<file path="src/rtl/button_pkg.sv">
// Shared definitions for board push-button conditioning: FSM state encoding
// and HFOSC-based millisecond-to-cycle conversion.
package button_pkg;

    typedef enum logic [1:0] {
        IDLE    = 2'd0,
        DB_DOWN = 2'd1,
        DOWN    = 2'd2,
        DB_UP   = 2'd3
    } state_e;

    localparam int HFOSC_HZ      = 48000000;
    localparam int CYCLES_PER_MS = HFOSC_HZ / 1000;

    function automatic int ms_to_cycles(input int ms);
        return ms * CYCLES_PER_MS;
    endfunction

endpackage

</file>
<file path="src/rtl/sync_2ff.sv">
// Two-flop synchroniser for asynchronous board inputs; RESET_VAL sets the
// level both flops take during reset (normally the pin's inactive level).
module sync_2ff #(
    parameter logic RESET_VAL = 1'b0
) (
    input  logic clk,
    input  logic rst_n,
    input  logic d,
    output logic q
);

    logic meta_q;
    logic sync_q;

    always_ff @(posedge clk) begin
        if (!rst_n) begin
            meta_q <= RESET_VAL;
            sync_q <= RESET_VAL;
        end else begin
            meta_q <= d;
            sync_q <= meta_q;
        end
    end

    assign q = sync_q;

endmodule

</file>
<file path="src/rtl/button_debounce.sv">
// Push-button conditioner: synchronise, debounce, and emit level, press,
// release and long-press events plus a wrapping press counter.
module button_debounce
    import button_pkg::*;
#(
    parameter int DEBOUNCE_CYCLES = ms_to_cycles(10),
    parameter int LONG_CYCLES     = ms_to_cycles(1000),
    parameter bit ACTIVE_LOW      = 1'b1
) (
    input  logic       clk,
    input  logic       rst_n,
    input  logic       btn_in,
    output logic       btn_level,
    output logic       press,
    output logic       release_pulse,   // "release" is a reserved word in SystemVerilog
    output logic       long_press,
    output logic [7:0] press_count
);

    localparam int MAX_CYCLES = (DEBOUNCE_CYCLES > LONG_CYCLES) ? DEBOUNCE_CYCLES : LONG_CYCLES;
    localparam int CNT_W      = $clog2(MAX_CYCLES);

    localparam logic [CNT_W-1:0] DB_LAST   = CNT_W'(DEBOUNCE_CYCLES - 1);
    localparam logic [CNT_W-1:0] LONG_LAST = CNT_W'(LONG_CYCLES - 1);
    localparam logic             PIN_IDLE  = logic'(ACTIVE_LOW);

    logic pin_sync;
    logic act;

    state_e           state_q, state_d;
    logic [CNT_W-1:0] cnt_q, cnt_d;
    logic [CNT_W-1:0] held_q, held_d;
    logic             long_done_q, long_done_d;
    logic             level_q, level_d;
    logic             press_q, press_d;
    logic             release_q, release_d;
    logic             long_q, long_d;
    logic [7:0]       count_q, count_d;

    sync_2ff #(
        .RESET_VAL (PIN_IDLE)
    ) u_sync (
        .clk   (clk),
        .rst_n (rst_n),
        .d     (btn_in),
        .q     (pin_sync)
    );

    assign act = pin_sync ^ PIN_IDLE;

    always_comb begin
        state_d     = state_q;
        cnt_d       = cnt_q;
        held_d      = held_q;
        long_done_d = long_done_q;
        press_d     = 1'b0;
        release_d   = 1'b0;
        long_d      = 1'b0;
        count_d     = count_q;

        case (state_q)
            IDLE: begin
                if (act) begin
                    state_d = DB_DOWN;
                    cnt_d   = '0;
                end
            end
            DB_DOWN: begin
                if (!act) begin
                    state_d = IDLE;
                end else if (cnt_q == DB_LAST) begin
                    state_d = DOWN;
                    cnt_d   = '0;
                    press_d = 1'b1;
                    count_d = count_q + 8'd1;
                end else begin
                    cnt_d = cnt_q + CNT_W'(1);
                end
            end
            DOWN: begin
                // Hold count saturates at LONG_LAST so it can be parked and resumed.
                if (!act) begin
                    state_d = DB_UP;
                    held_d  = cnt_q;
                    cnt_d   = '0;
                end else if (cnt_q == LONG_LAST) begin
                    if (!long_done_q) begin
                        long_d      = 1'b1;
                        long_done_d = 1'b1;
                    end
                end else begin
                    cnt_d = cnt_q + CNT_W'(1);
                end
            end
            DB_UP: begin
                if (act) begin
                    state_d = DOWN;
                    cnt_d   = held_q;
                end else if (cnt_q == DB_LAST) begin
                    state_d   = IDLE;
                    release_d = 1'b1;
                end else begin
                    cnt_d = cnt_q + CNT_W'(1);
                end
            end
            default: begin
                state_d = IDLE;
            end
        endcase

        if (state_d == IDLE) begin
            long_done_d = 1'b0;
        end
        level_d = (state_d == DOWN) || (state_d == DB_UP);
    end

    always_ff @(posedge clk) begin
        if (!rst_n) begin
            state_q     <= IDLE;
            cnt_q       <= '0;
            held_q      <= '0;
            long_done_q <= 1'b0;
            level_q     <= 1'b0;
            press_q     <= 1'b0;
            release_q   <= 1'b0;
            long_q      <= 1'b0;
            count_q     <= 8'd0;
        end else begin
            state_q     <= state_d;
            cnt_q       <= cnt_d;
            held_q      <= held_d;
            long_done_q <= long_done_d;
            level_q     <= level_d;
            press_q     <= press_d;
            release_q   <= release_d;
            long_q      <= long_d;
            count_q     <= count_d;
        end
    end

    assign btn_level     = level_q;
    assign press         = press_q;
    assign release_pulse = release_q;
    assign long_press    = long_q;
    assign press_count   = count_q;

endmodule

</file>
<file path="config.mk">
export PLATFORM = asap7
export DESIGN_NAME = button_debounce
export DESIGN_NICKNAME = d
export VERILOG_FILES = /design/src/rtl/button_pkg.sv /design/src/rtl/sync_2ff.sv /design/src/rtl/button_debounce.sv
export SDC_FILE = /design/constraint.sdc
export NUM_CORES = 1
export LEC_CHECK = 0
export ABC_AREA = 1
export BUFFER_PORTS_ARGS = -buffer_cell BUFx2_ASAP7_75t_R
export CAP_MARGIN = 0
export CORE_AREA = 1 1 18 11.5
export CORNER = WC
export DETAILED_ROUTE_END_ITERATION = 6
export DIE_AREA = 0 0 19 12.5
export SETUP_SLACK_MARGIN = 30.0
export SLEW_MARGIN = 25
export SYNTH_ARGS = -nofsm -noshare
export SYNTH_HDL_FRONTEND = slang
export SYNTH_HIERARCHICAL = 1
export SYNTH_MINIMUM_KEEP_SIZE = 0
export SYNTH_SLANG_ARGS = --single-unit
</file>
<file path="constraint.sdc">
# times in ps, capacitances in fF
create_clock -name clk -period 1104 [get_ports clk]
set_input_delay 55.2 -clock clk [delete_from_list [all_inputs] [get_ports clk]]
set_output_delay 55.2 -clock clk [all_outputs]
set_load 10 [all_outputs]
</file>
==> run summary, run 1 <==
Status: finished clean
I/O Buffers: 14
Hold Path Class: input pin to register
Max_slew headroom: 30.0%
Antenna diodes: 0
WL/cell: 2.25 um
Worst-path clk slew: 38 ps
Routed wire length: 1480 um
Power density relative to cell area: 1560 mW/mm^2
Synth Cell Area: 68.5 sq um
Area Overhead vs Synth: 5.73%
Synth area leaders: DFFHQNx1, OAI21x1, NAND2x1
Launching point of the worst reg2reg path: state_q[1]
Critical path endpoint: cnt_q[10]
CP Launch Type: register
Worst-skew pair later-pin latency: 95 ps
Crit path DAT: 768 ps
Ys flop type: DFFHQNx1
Post-Syn Instances: 576
Post-synth top area share: 29.0%
GPL Wtd Cong: 0.591
Hold path startpoint: btn_in
Fraction of layout instances using a drive strength above 1: 25.7%
Yosys Warn Count: 33
Final min period: 682 ps
First drt pass iteration count: 3
Setup bufs post-CTS: 0
Fin crit share: 61.7%
Clk root buf: BUFx4
Std cell rows: 38
Via density: 7.28
Total track usage: 7.78%
Number of CTS-inserted buffers: 9
Syn_nets: 579
DIE AREA: 238 sq um
Die W: 19 um
DP HPWL: 1050 um
R2R Setup Slk: 422 ps
RSZ-0062 raised after global routing: no
Most frequent cell after synthesis: INVx1
Power, Total: 0.113 mW
Synth cell count leaders: INVx1, NAND2x1, DFFHQNx1
Top-Level Pins: 15
Worst IR drop on VDD: 0.000496 V
Max-Cap Viols: 0
Leakage: 937 nW
Worst EP required: 1190 ps
Grt ovf: 0
Final ANT Viol Nets: 0
Final Hold Vio Count: 0
#FFs+latches synth: 68
Post-synth ARST share: 0%
Synth area leader: DFFHQNx1
Chip Height: 12.5 um
Residual DRC: 0
Mapped Avg Cell Area: 0.119 sq um
Clock Skew: 7.29 ps
Worst Setup Path Type: register to register
Register area share after synthesis: 29.0%
Initial Util: 39.4%
Setup crit end kind: register
Vias in the first global route: 4314
Largest net degree at the start of global routing: 27
PostCTS Resize Cnt: 0
Fillers: 853
Slew of the pin with the lowest slew margin: 224 ps
Clock Tree Buf Depth: 2
Reg2Reg Depth: 7
# nets final: 582
Crit Path Max Fanout: 21
Final TNS setup: 0 ps
Clk sinks: 68
RR Endpoint: cnt_q[10]
# H-tree levels: 3
Slew Limit Fails: 0
Critical Path Start: state_q[1]
Count of endpoints failing setup in the final report: 0
Via count of the routed design: 4807
TritonCTS clock tree: done
# hold bufs at CTS: 1
FMAX: 1470 MHz
Netlist cell types: 26
Starting DRT DRC Count: 83
Core Box Area: 174 sq um
First-pass GRT wire length: 2290 um
## metrics by stage
stage	cells	cell area [sq um]	worst slack, ps	hold WS (ps)	util, %
after floorplan	576	68.5	584	45.6	-
after global placement	639	69.5	442	74.4	40.0
after detailed placement	641	69.8	432	75.4	40.1
after CTS	658	72.0	424	2.47	41.4
after global routing	660	72.4	391	0.683	41.6
final	660	72.4	422	4.67	41.6
## power by group
| group | total, mW | switching (mW) | internal (mW) |
|---|---|---|---|
| registers | 0.0580 | 0.000462 | 0.0574 |
| clock network | 0.0489 | 0.0225 | 0.0264 |
| logic | 0.00627 | 0.00414 | 0.00140 |
## layer usage
metal | vias to the layer above | wire length, um | global-route usage, %
M3 | 235 | 622 | 13.3
M7 | - | 0 | 0
M4 | 28 | 122 | 1.89
M1 | 1845 | - | -
M2 | 2699 | 716 | 21.3
M5 | 0 | 21 | 1.39
M6 | 0 | 0 | 0
## placed cells by master, fill, tap and decap left out, drive strengths merged, types with 18 or more instances in the layout
cell    count
OAI21      61
OA21       51
XOR2       20
NOR2       52
NAND2      79
DFFHQN     68
BUF        40
AOI21      42
AND2       18
INV        85
## registers in the layout, summed over array words and instances (netlist names)
signal         count
cnt_q             26
held_q            26
long_done_q        1
long_press         1
press              1
press_count        8
release_pulse      1
state_q            2
u_sync/meta_q      1
u_sync/q           1
## critical path, cell delays in order, from the launching register on
cell and delay [ps]:
DFFHQNx1 176, NOR2x1 143, AND2x2 69, AO21x1 75
NOR2x2 108, OAI21x1 40, NAND2x1 31, AOI21x1 20
## layout make-up
cell class	instances	area, sq um	share of cell area (%)
Clock buffer	13	1.84	2.54
Clock inverter	3	0.277	0.383
Inverter	82	3.65	5.04
Multi-Input combinational cell	391	42.2	58.3
Sequential cell	68	19.8	27.4
Tap cell	76	2.22	3.06
Timing Repair Buffer	27	2.39	3.30
## kinds of logic after synthesis
family                 Yosys count  synth area share (%)
AO/OA/AOI/OAI                  163                  26.4
XOR/XNOR                        21                  4.92
buffers and inverters          117                  9.41
flip-flops                      68                  29.0
AND/OR/NAND/NOR                207                  30.3
## how the worst min path moves through the flow
stage | slack [ps] | to | cells past startpoint
after floorplan | 46 | u_sync/q | 1
after global placement | 74 | u_sync/q | 1
after detailed placement | 75 | u_sync/q | 1
after CTS | 2 | u_sync/meta_q | 4
after global routing | 0.7 | u_sync/meta_q | 4
final | 5 | u_sync/meta_q | 4
Power figures use the tool's default switching activity.
==> run 2, diff against run 1 <==
==> constraint.sdc (replaced) <==
# times in ps, capacitances in fF
create_clock -name clk -period 550 [get_ports clk]
set_input_delay 27.5 -clock clk [delete_from_list [all_inputs] [get_ports clk]]
set_output_delay 27.5 -clock clk [all_outputs]
set_load 10 [all_outputs]
==> run summary, run 2 (synthesis results as in run 1) <==
Status: finished clean
Worst Setup Path Type: register to register
Area Overhead vs Synth: 8.88%
Largest net degree at the start of global routing: 36 (+33%)
Multi-input logic area: 42.3 sq um (+0.14%)
Fillers: 872 (+2.2%)
GPL Wtd Cong: 0.621 (+5.1%)
# nets final: 613 (+5.3%)
Final Hold Vio Count: 0 (unchanged)
Via density: 7.04 (-3.3%)
Count of endpoints failing setup in the final report: 0 (unchanged)
Worst IR drop on VDD: 0.00121 V (+140%)
DIE AREA: 238 sq um (unchanged)
Leakage: 978 nW (+4.3%)
Crit Path Max Fanout: 9 (-57%)
FMAX: 2030 MHz (+39%)
Std cell rows: 38 (unchanged)
Final ANT Viol Nets: 0 (unchanged)
First drt pass iteration count: 4 (+1)
Fin crit share: 89.4% (+28 points)
Seq. cell area: 19.8 sq um (unchanged)
Total track usage: 7.92% (+0.14 points)
Worst EP required: 623 ps (-567 ps)
First-pass GRT wire length: 2320 um (+1.3%)
RR Endpoint: long_done_q
CP Launch Type: register
Reg2Reg Depth: 10 (+3)
I/O Buffers: 14 (unchanged)
Most frequent cells in the layout: INVx1, NAND2x1, DFFHQNx1, OAI21x1, BUFx2
Setup bufs post-CTS: 0 (unchanged)
Clock Tree Buf Depth: 2 (unchanged)
Power density relative to cell area: 2970 mW/mm^2 (+90%)
TritonCTS clock tree: done
Clk root buf: BUFx4
Max_slew headroom: 38.8% (+8.8 points)
Residual DRC: 0 (unchanged)
Top-Level Pins: 15 (unchanged)
Area after DPL: 71.8 sq um (+2.9%)
Final min period: 492 ps (-190 ps)
Final TNS setup: 0 ps (unchanged)
# H-tree levels: 3 (unchanged)
Via count of the routed design: 4866 (+1.2%)
Slew of the pin with the lowest slew margin: 196 ps (-28.0 ps)
Clk sinks: 68 (unchanged)
WL/cell: 2.12 um (-5.6%)
Setup crit end kind: register
Starting DRT DRC Count: 53 (-36%)
Launching point of the worst reg2reg path: cnt_q[18]
RSZ-0062 raised after global routing: no
Initial Util: 39.4% (unchanged)
Hold Path Class: input pin to register
Number of CTS-inserted buffers: 9 (unchanged)
Routed wire length: 1470 um (-1.1%)
Vias in the first global route: 4399 (+2.0%)
Worst-skew pair later-pin latency: 94 ps (about the same)
Worst-path clk slew: 37 ps (about the same)
Chip Height: 12.5 um (unchanged)
Critical Path Start: cnt_q[18]
DP HPWL: 1080 um (+3.1%)
R2R Setup Slk: 58 ps (-364 ps)
Fraction of layout instances using a drive strength above 1: 29.6% (+3.9 points)
Clock Skew: 7.52 ps (+0.229 ps)
Die W: 19 um (unchanged)
Crit path DAT: 564 ps (-203 ps)
Grt ovf: 0 (unchanged)
Most common cell after layout, fill and taps aside: INVx1
Core Box Area: 174 sq um (unchanged)
Max-Cap Viols: 0 (unchanged)
Post-route cell area: 74.5 sq um (+3.0%)
Antenna diodes: 0 (unchanged)
Critical path endpoint: long_done_q
Min Hold Slack: 12.9 ps (+8.26 ps)
Slew Limit Fails: 0 (unchanged)
run 2: cell types whose count changed in the layout (fill, tap and decap cells not counted), moves of 2 or more:
cell    previous run  this run
BUFx3              1         4
BUFx2             23        52
BUFx10             4         2
INVx5              2         0
run 2: area by class of cell:
| cell class | count | area share, % |
|---|---|---|
| clock buffers | 14 | 2.44 |
| multi-input cells | 391 | 56.7 |
| flip-flops and latches | 68 | 26.6 |
| clock inverters | 2 | 0.196 |
| repair buffers | 58 | 6.22 |
| well taps | 76 | 2.97 |
| inverters | 82 | 4.89 |
run 2: metal layers:
layer  wire length [um]  vias to the layer above  GRT usage [%]
M1                    -                     1907              -
M2                  705                     2686           21.4
M3                  612                      245           13.8
M4                  126                       28           1.97
M5                   20                        0           1.41
M6                    0                        0              0
M7                    0                        -              0
run 2: critical path, stage by stage, from the launching register on:
cell and delay, ps:
DFFHQNx1 120, INVx1 36, NAND2x1 26, NOR2x1 26, NAND3x1 25, NOR3x1 37, NAND2x1 31, AOI21x1 40
BUFx2 71, NOR2x1 22, OA21x2 34
run 2: worst min-delay path by stage:
stage | cells past startpoint | startpoint | end | slack (ps)
global placement | 3 | btn_in | u_sync/meta_q | 57
finish | 4 | rst_n | cnt_q[1] | 13
floorplan | 1 | rst_n | u_sync/q | 18
global route | 4 | rst_n | cnt_q[1] | 12
CTS | 5 | btn_in | u_sync/meta_q | 2
detailed placement | 3 | btn_in | u_sync/meta_q | 57
run 2: power breakdown:
group	switching (mW)	internal, mW	total, mW	leakage (nW)
Clock	0.0423	0.0497	0.0920	34.9
Combinational	0.00877	0.00392	0.0135	771
Sequential	0.000578	0.115	0.116	172
Total	0.0517	0.169	0.222	978
run 2: repair_timing:
action | CTS | global route
endpoints found under the hold margin | 1 | 7
hold buffers | 2 | 2
setup endpoints to repair | 3 | 24
pin swaps | 0 | 1
gates resized for setup | 1 | 4
run 2: per-stage QoR:
step	total power [mW]	util (%)	worst slack, ps	cells
after detailed placement	0.133	41.3	35.1	669
final	0.222	42.9	58.3	691
after CTS	0.221	42.5	37.4	687
after global placement	0.133	41.3	43.9	669
after floorplan	0.131	-	30.3	576
after global routing	0.227	42.9	36.2	691
==> run 3, diff against run 2 <==
--- a/config.mk
+++ b/config.mk
@@ -10,6 +10,7 @@
 export CAP_MARGIN = 0
 export CORE_AREA = 1 1 18 11.5
 export CORNER = WC
+export CTS_BUF_LIST = BUFx2_ASAP7_75t_R BUFx4_ASAP7_75t_R BUFx8_ASAP7_75t_R
 export DETAILED_ROUTE_END_ITERATION = 6
 export DIE_AREA = 0 0 19 12.5
 export SETUP_SLACK_MARGIN = 30.0
==> run summary, run 3 (synthesis results as in run 1) <==
I/O Buffers: 14 (unchanged)
Clk sinks: 68 (unchanged)
Hold Path Class: input pin to register
FMAX: 2030 MHz (-0.31%)
Crit path largest cell delay: 104 ps (-16 ps)
Slew Limit Fails: 0 (unchanged)
Via count of the routed design: 4861 (-0.10%)
Most frequent cells in the layout: INVx1, NAND2x1, DFFHQNx1, OAI21x1, BUFx2
Slowest CP cell: DFFHQNx1
Power density relative to cell area: 2750 mW/mm^2 (-7.3%)
Worst-skew pair later-pin latency: 94 ps (about the same)
WL/cell: 2.14 um (+1.1%)
Fillers: 873 (+0.11%)
Length of routed M4 wiring: 147 um (+17%)
Clock Skew: 7.08 ps (-0.433 ps)
Crit path DAT: 565 ps (about the same)
Number of CTS-inserted buffers: 9 (unchanged)
CP Launch Type: register
Fraction of layout instances using a drive strength above 1: 29.7% (+0.11 points)
Status: finished clean
Crit Path Max Fanout: 5 (-4)
WL M3: 619 um (+1.1%)
Antenna diodes: 0 (unchanged)
Area Overhead vs Synth: 8.45%
Post-route cell area: 74.3 sq um (-0.39%)
Total track usage: 7.90% (-0.027 points)
Fin crit share: 89.7% (+0.28 points)
Final ANT Viol Nets: 0 (unchanged)
Top delay family on crit path: simple AND/OR/NAND/NOR gates
Count of endpoints failing setup in the final report: 0 (unchanged)
Final Hold Vio Count: 0 (unchanged)
Final WS setup: 56.7 ps (-1.55 ps)
Worst-path clk slew: 36 ps (about the same)
WP buf/inv: 2 (unchanged)
Slew of the pin with the lowest slew margin: 172 ps (-24.4 ps)
Setup crit end kind: register
Final TNS setup: 0 ps (unchanged)
Residual DRC: 0 (unchanged)
GPL Wtd Cong: 0.621 (unchanged)
Clock Tree Buf Depth: 2 (unchanged)
Top-Level Pins: 15 (unchanged)
Clk root buf: BUFx4
Chip Height: 12.5 um (unchanged)
Worst Setup Path Type: register to register
RSZ-0062 raised after global routing: no
Pre-CTS setup slack: 35.1 ps (unchanged)
Routed wire length: 1480 um (+1.2%)
DP HPWL: 1080 um (unchanged)
Crit-path cells: NOR2x2 -> NAND2x2 -> NOR2x2 -> NAND2x2 -> INVx2 -> AOI21x1 -> BUFx2 -> NOR3x1 -> NOR2x1 -> NOR2x1 -> NOR2x1
TritonCTS clock tree: done
Die W: 19 um (unchanged)
Most common cell after layout, fill and taps aside: INVx1
Max_slew headroom: 46.4% (+7.6 points)
Max-Cap Viols: 0 (unchanged)
Initial Util: 39.4% (unchanged)
Starting DRT DRC Count: 54 (+1.9%)
First-pass GRT wire length: 2310 um (-0.26%)
M2 WL: 695 um (-1.4%)
Worst IR drop on VDD: 0.000922 V (-24%)
Area after DPL: 71.8 sq um (unchanged)
Largest net degree at the start of global routing: 36 (unchanged)
Min Hold Slack: 12.7 ps (-0.255 ps)
First drt pass iteration count: 4 (unchanged)
# nets final: 614 (+0.16%)
Final min period: 493 ps (+1.55 ps)
Multi-input logic area: 42.4 sq um (+0.35%)
Vias in the first global route: 4389 (-0.23%)
CP dominant cell by count: NOR2x1
Leakage: 969 nW (-0.92%)
Seq. cell area: 19.8 sq um (unchanged)
Max Used Layer: M5
DIE AREA: 238 sq um (unchanged)
Core Box Area: 174 sq um (unchanged)
Via density: 7.02 (-0.25%)
Worst EP required: 622 ps (about the same)
# H-tree levels: 3 (unchanged)
Std cell rows: 38 (unchanged)
Grt ovf: 0 (unchanged)
run 3: final timing paths:
path / from / end / slack, ps / depth (start not counted)
worst max-delay path: cnt_q[0] / cnt_q[21] / 57 / 11
worst min-delay path: rst_n / cnt_q[1] / 13 / 4
worst max register to register: cnt_q[0] / cnt_q[21] / 57 / 11
worst min register to register: u_sync/meta_q / u_sync/q / 75 / 1
run 3: report_power, final:
part / switching, mW / internal [mW]
sequential: 0.000581 / 0.115
combinational: 0.00884 / 0.00396
clock: 0.0421 / 0.0328
run 3: metrics by stage:
step / cells / util [%] / power, mW
final: 692 / 42.7 / 0.205
after floorplan: 576 / - / 0.131
after global routing: 692 / 42.7 / 0.210
after global placement: 669 / 41.3 / 0.133
after detailed placement: 669 / 41.3 / 0.133
after CTS: 687 / 42.3 / 0.205
run 3: worst register-to-register path, stage by stage (launching register included):
cell and delay, ps:
DFFHQNx1 104, NOR2x2 39, NAND2x2 33, NOR2x2 26, NAND2x2 29, INVx2 27, AOI21x1 48, BUFx2 69
NOR3x1 33, NOR2x1 24, NOR2x1 21, NOR2x1 20
run 3: per-layer routing:
layer / GRT usage (%) / vias to the layer above
M1: - / 1910
M2: 21.3 / 2682
M3: 13.7 / 246
M4: 1.97 / 23
M5: 1.41 / 0
M6: 0 / 0
M7: 0 / -
run 3: what timing repair did:
item / 4_1_cts / 5_1_grt
pin swaps: 0 / 1
setup endpoints to repair: 3 / 24
setup buffers: 0 / 0
cloned: 0 / 1
hold buffers: 2 / 2
hold endpoints to repair: 1 / 7
resized for setup: 1 / 5
run 3: layout make-up:
class | count | share of cell area [%]
Timing Repair Buffer | 58 | 6.24
Clock buffer | 12 | 1.67
Clock inverter | 4 | 0.393
Multi-Input combinational cell | 392 | 57.1
Sequential cell | 68 | 26.7
Tap cell | 76 | 2.98
Inverter | 82 | 4.91
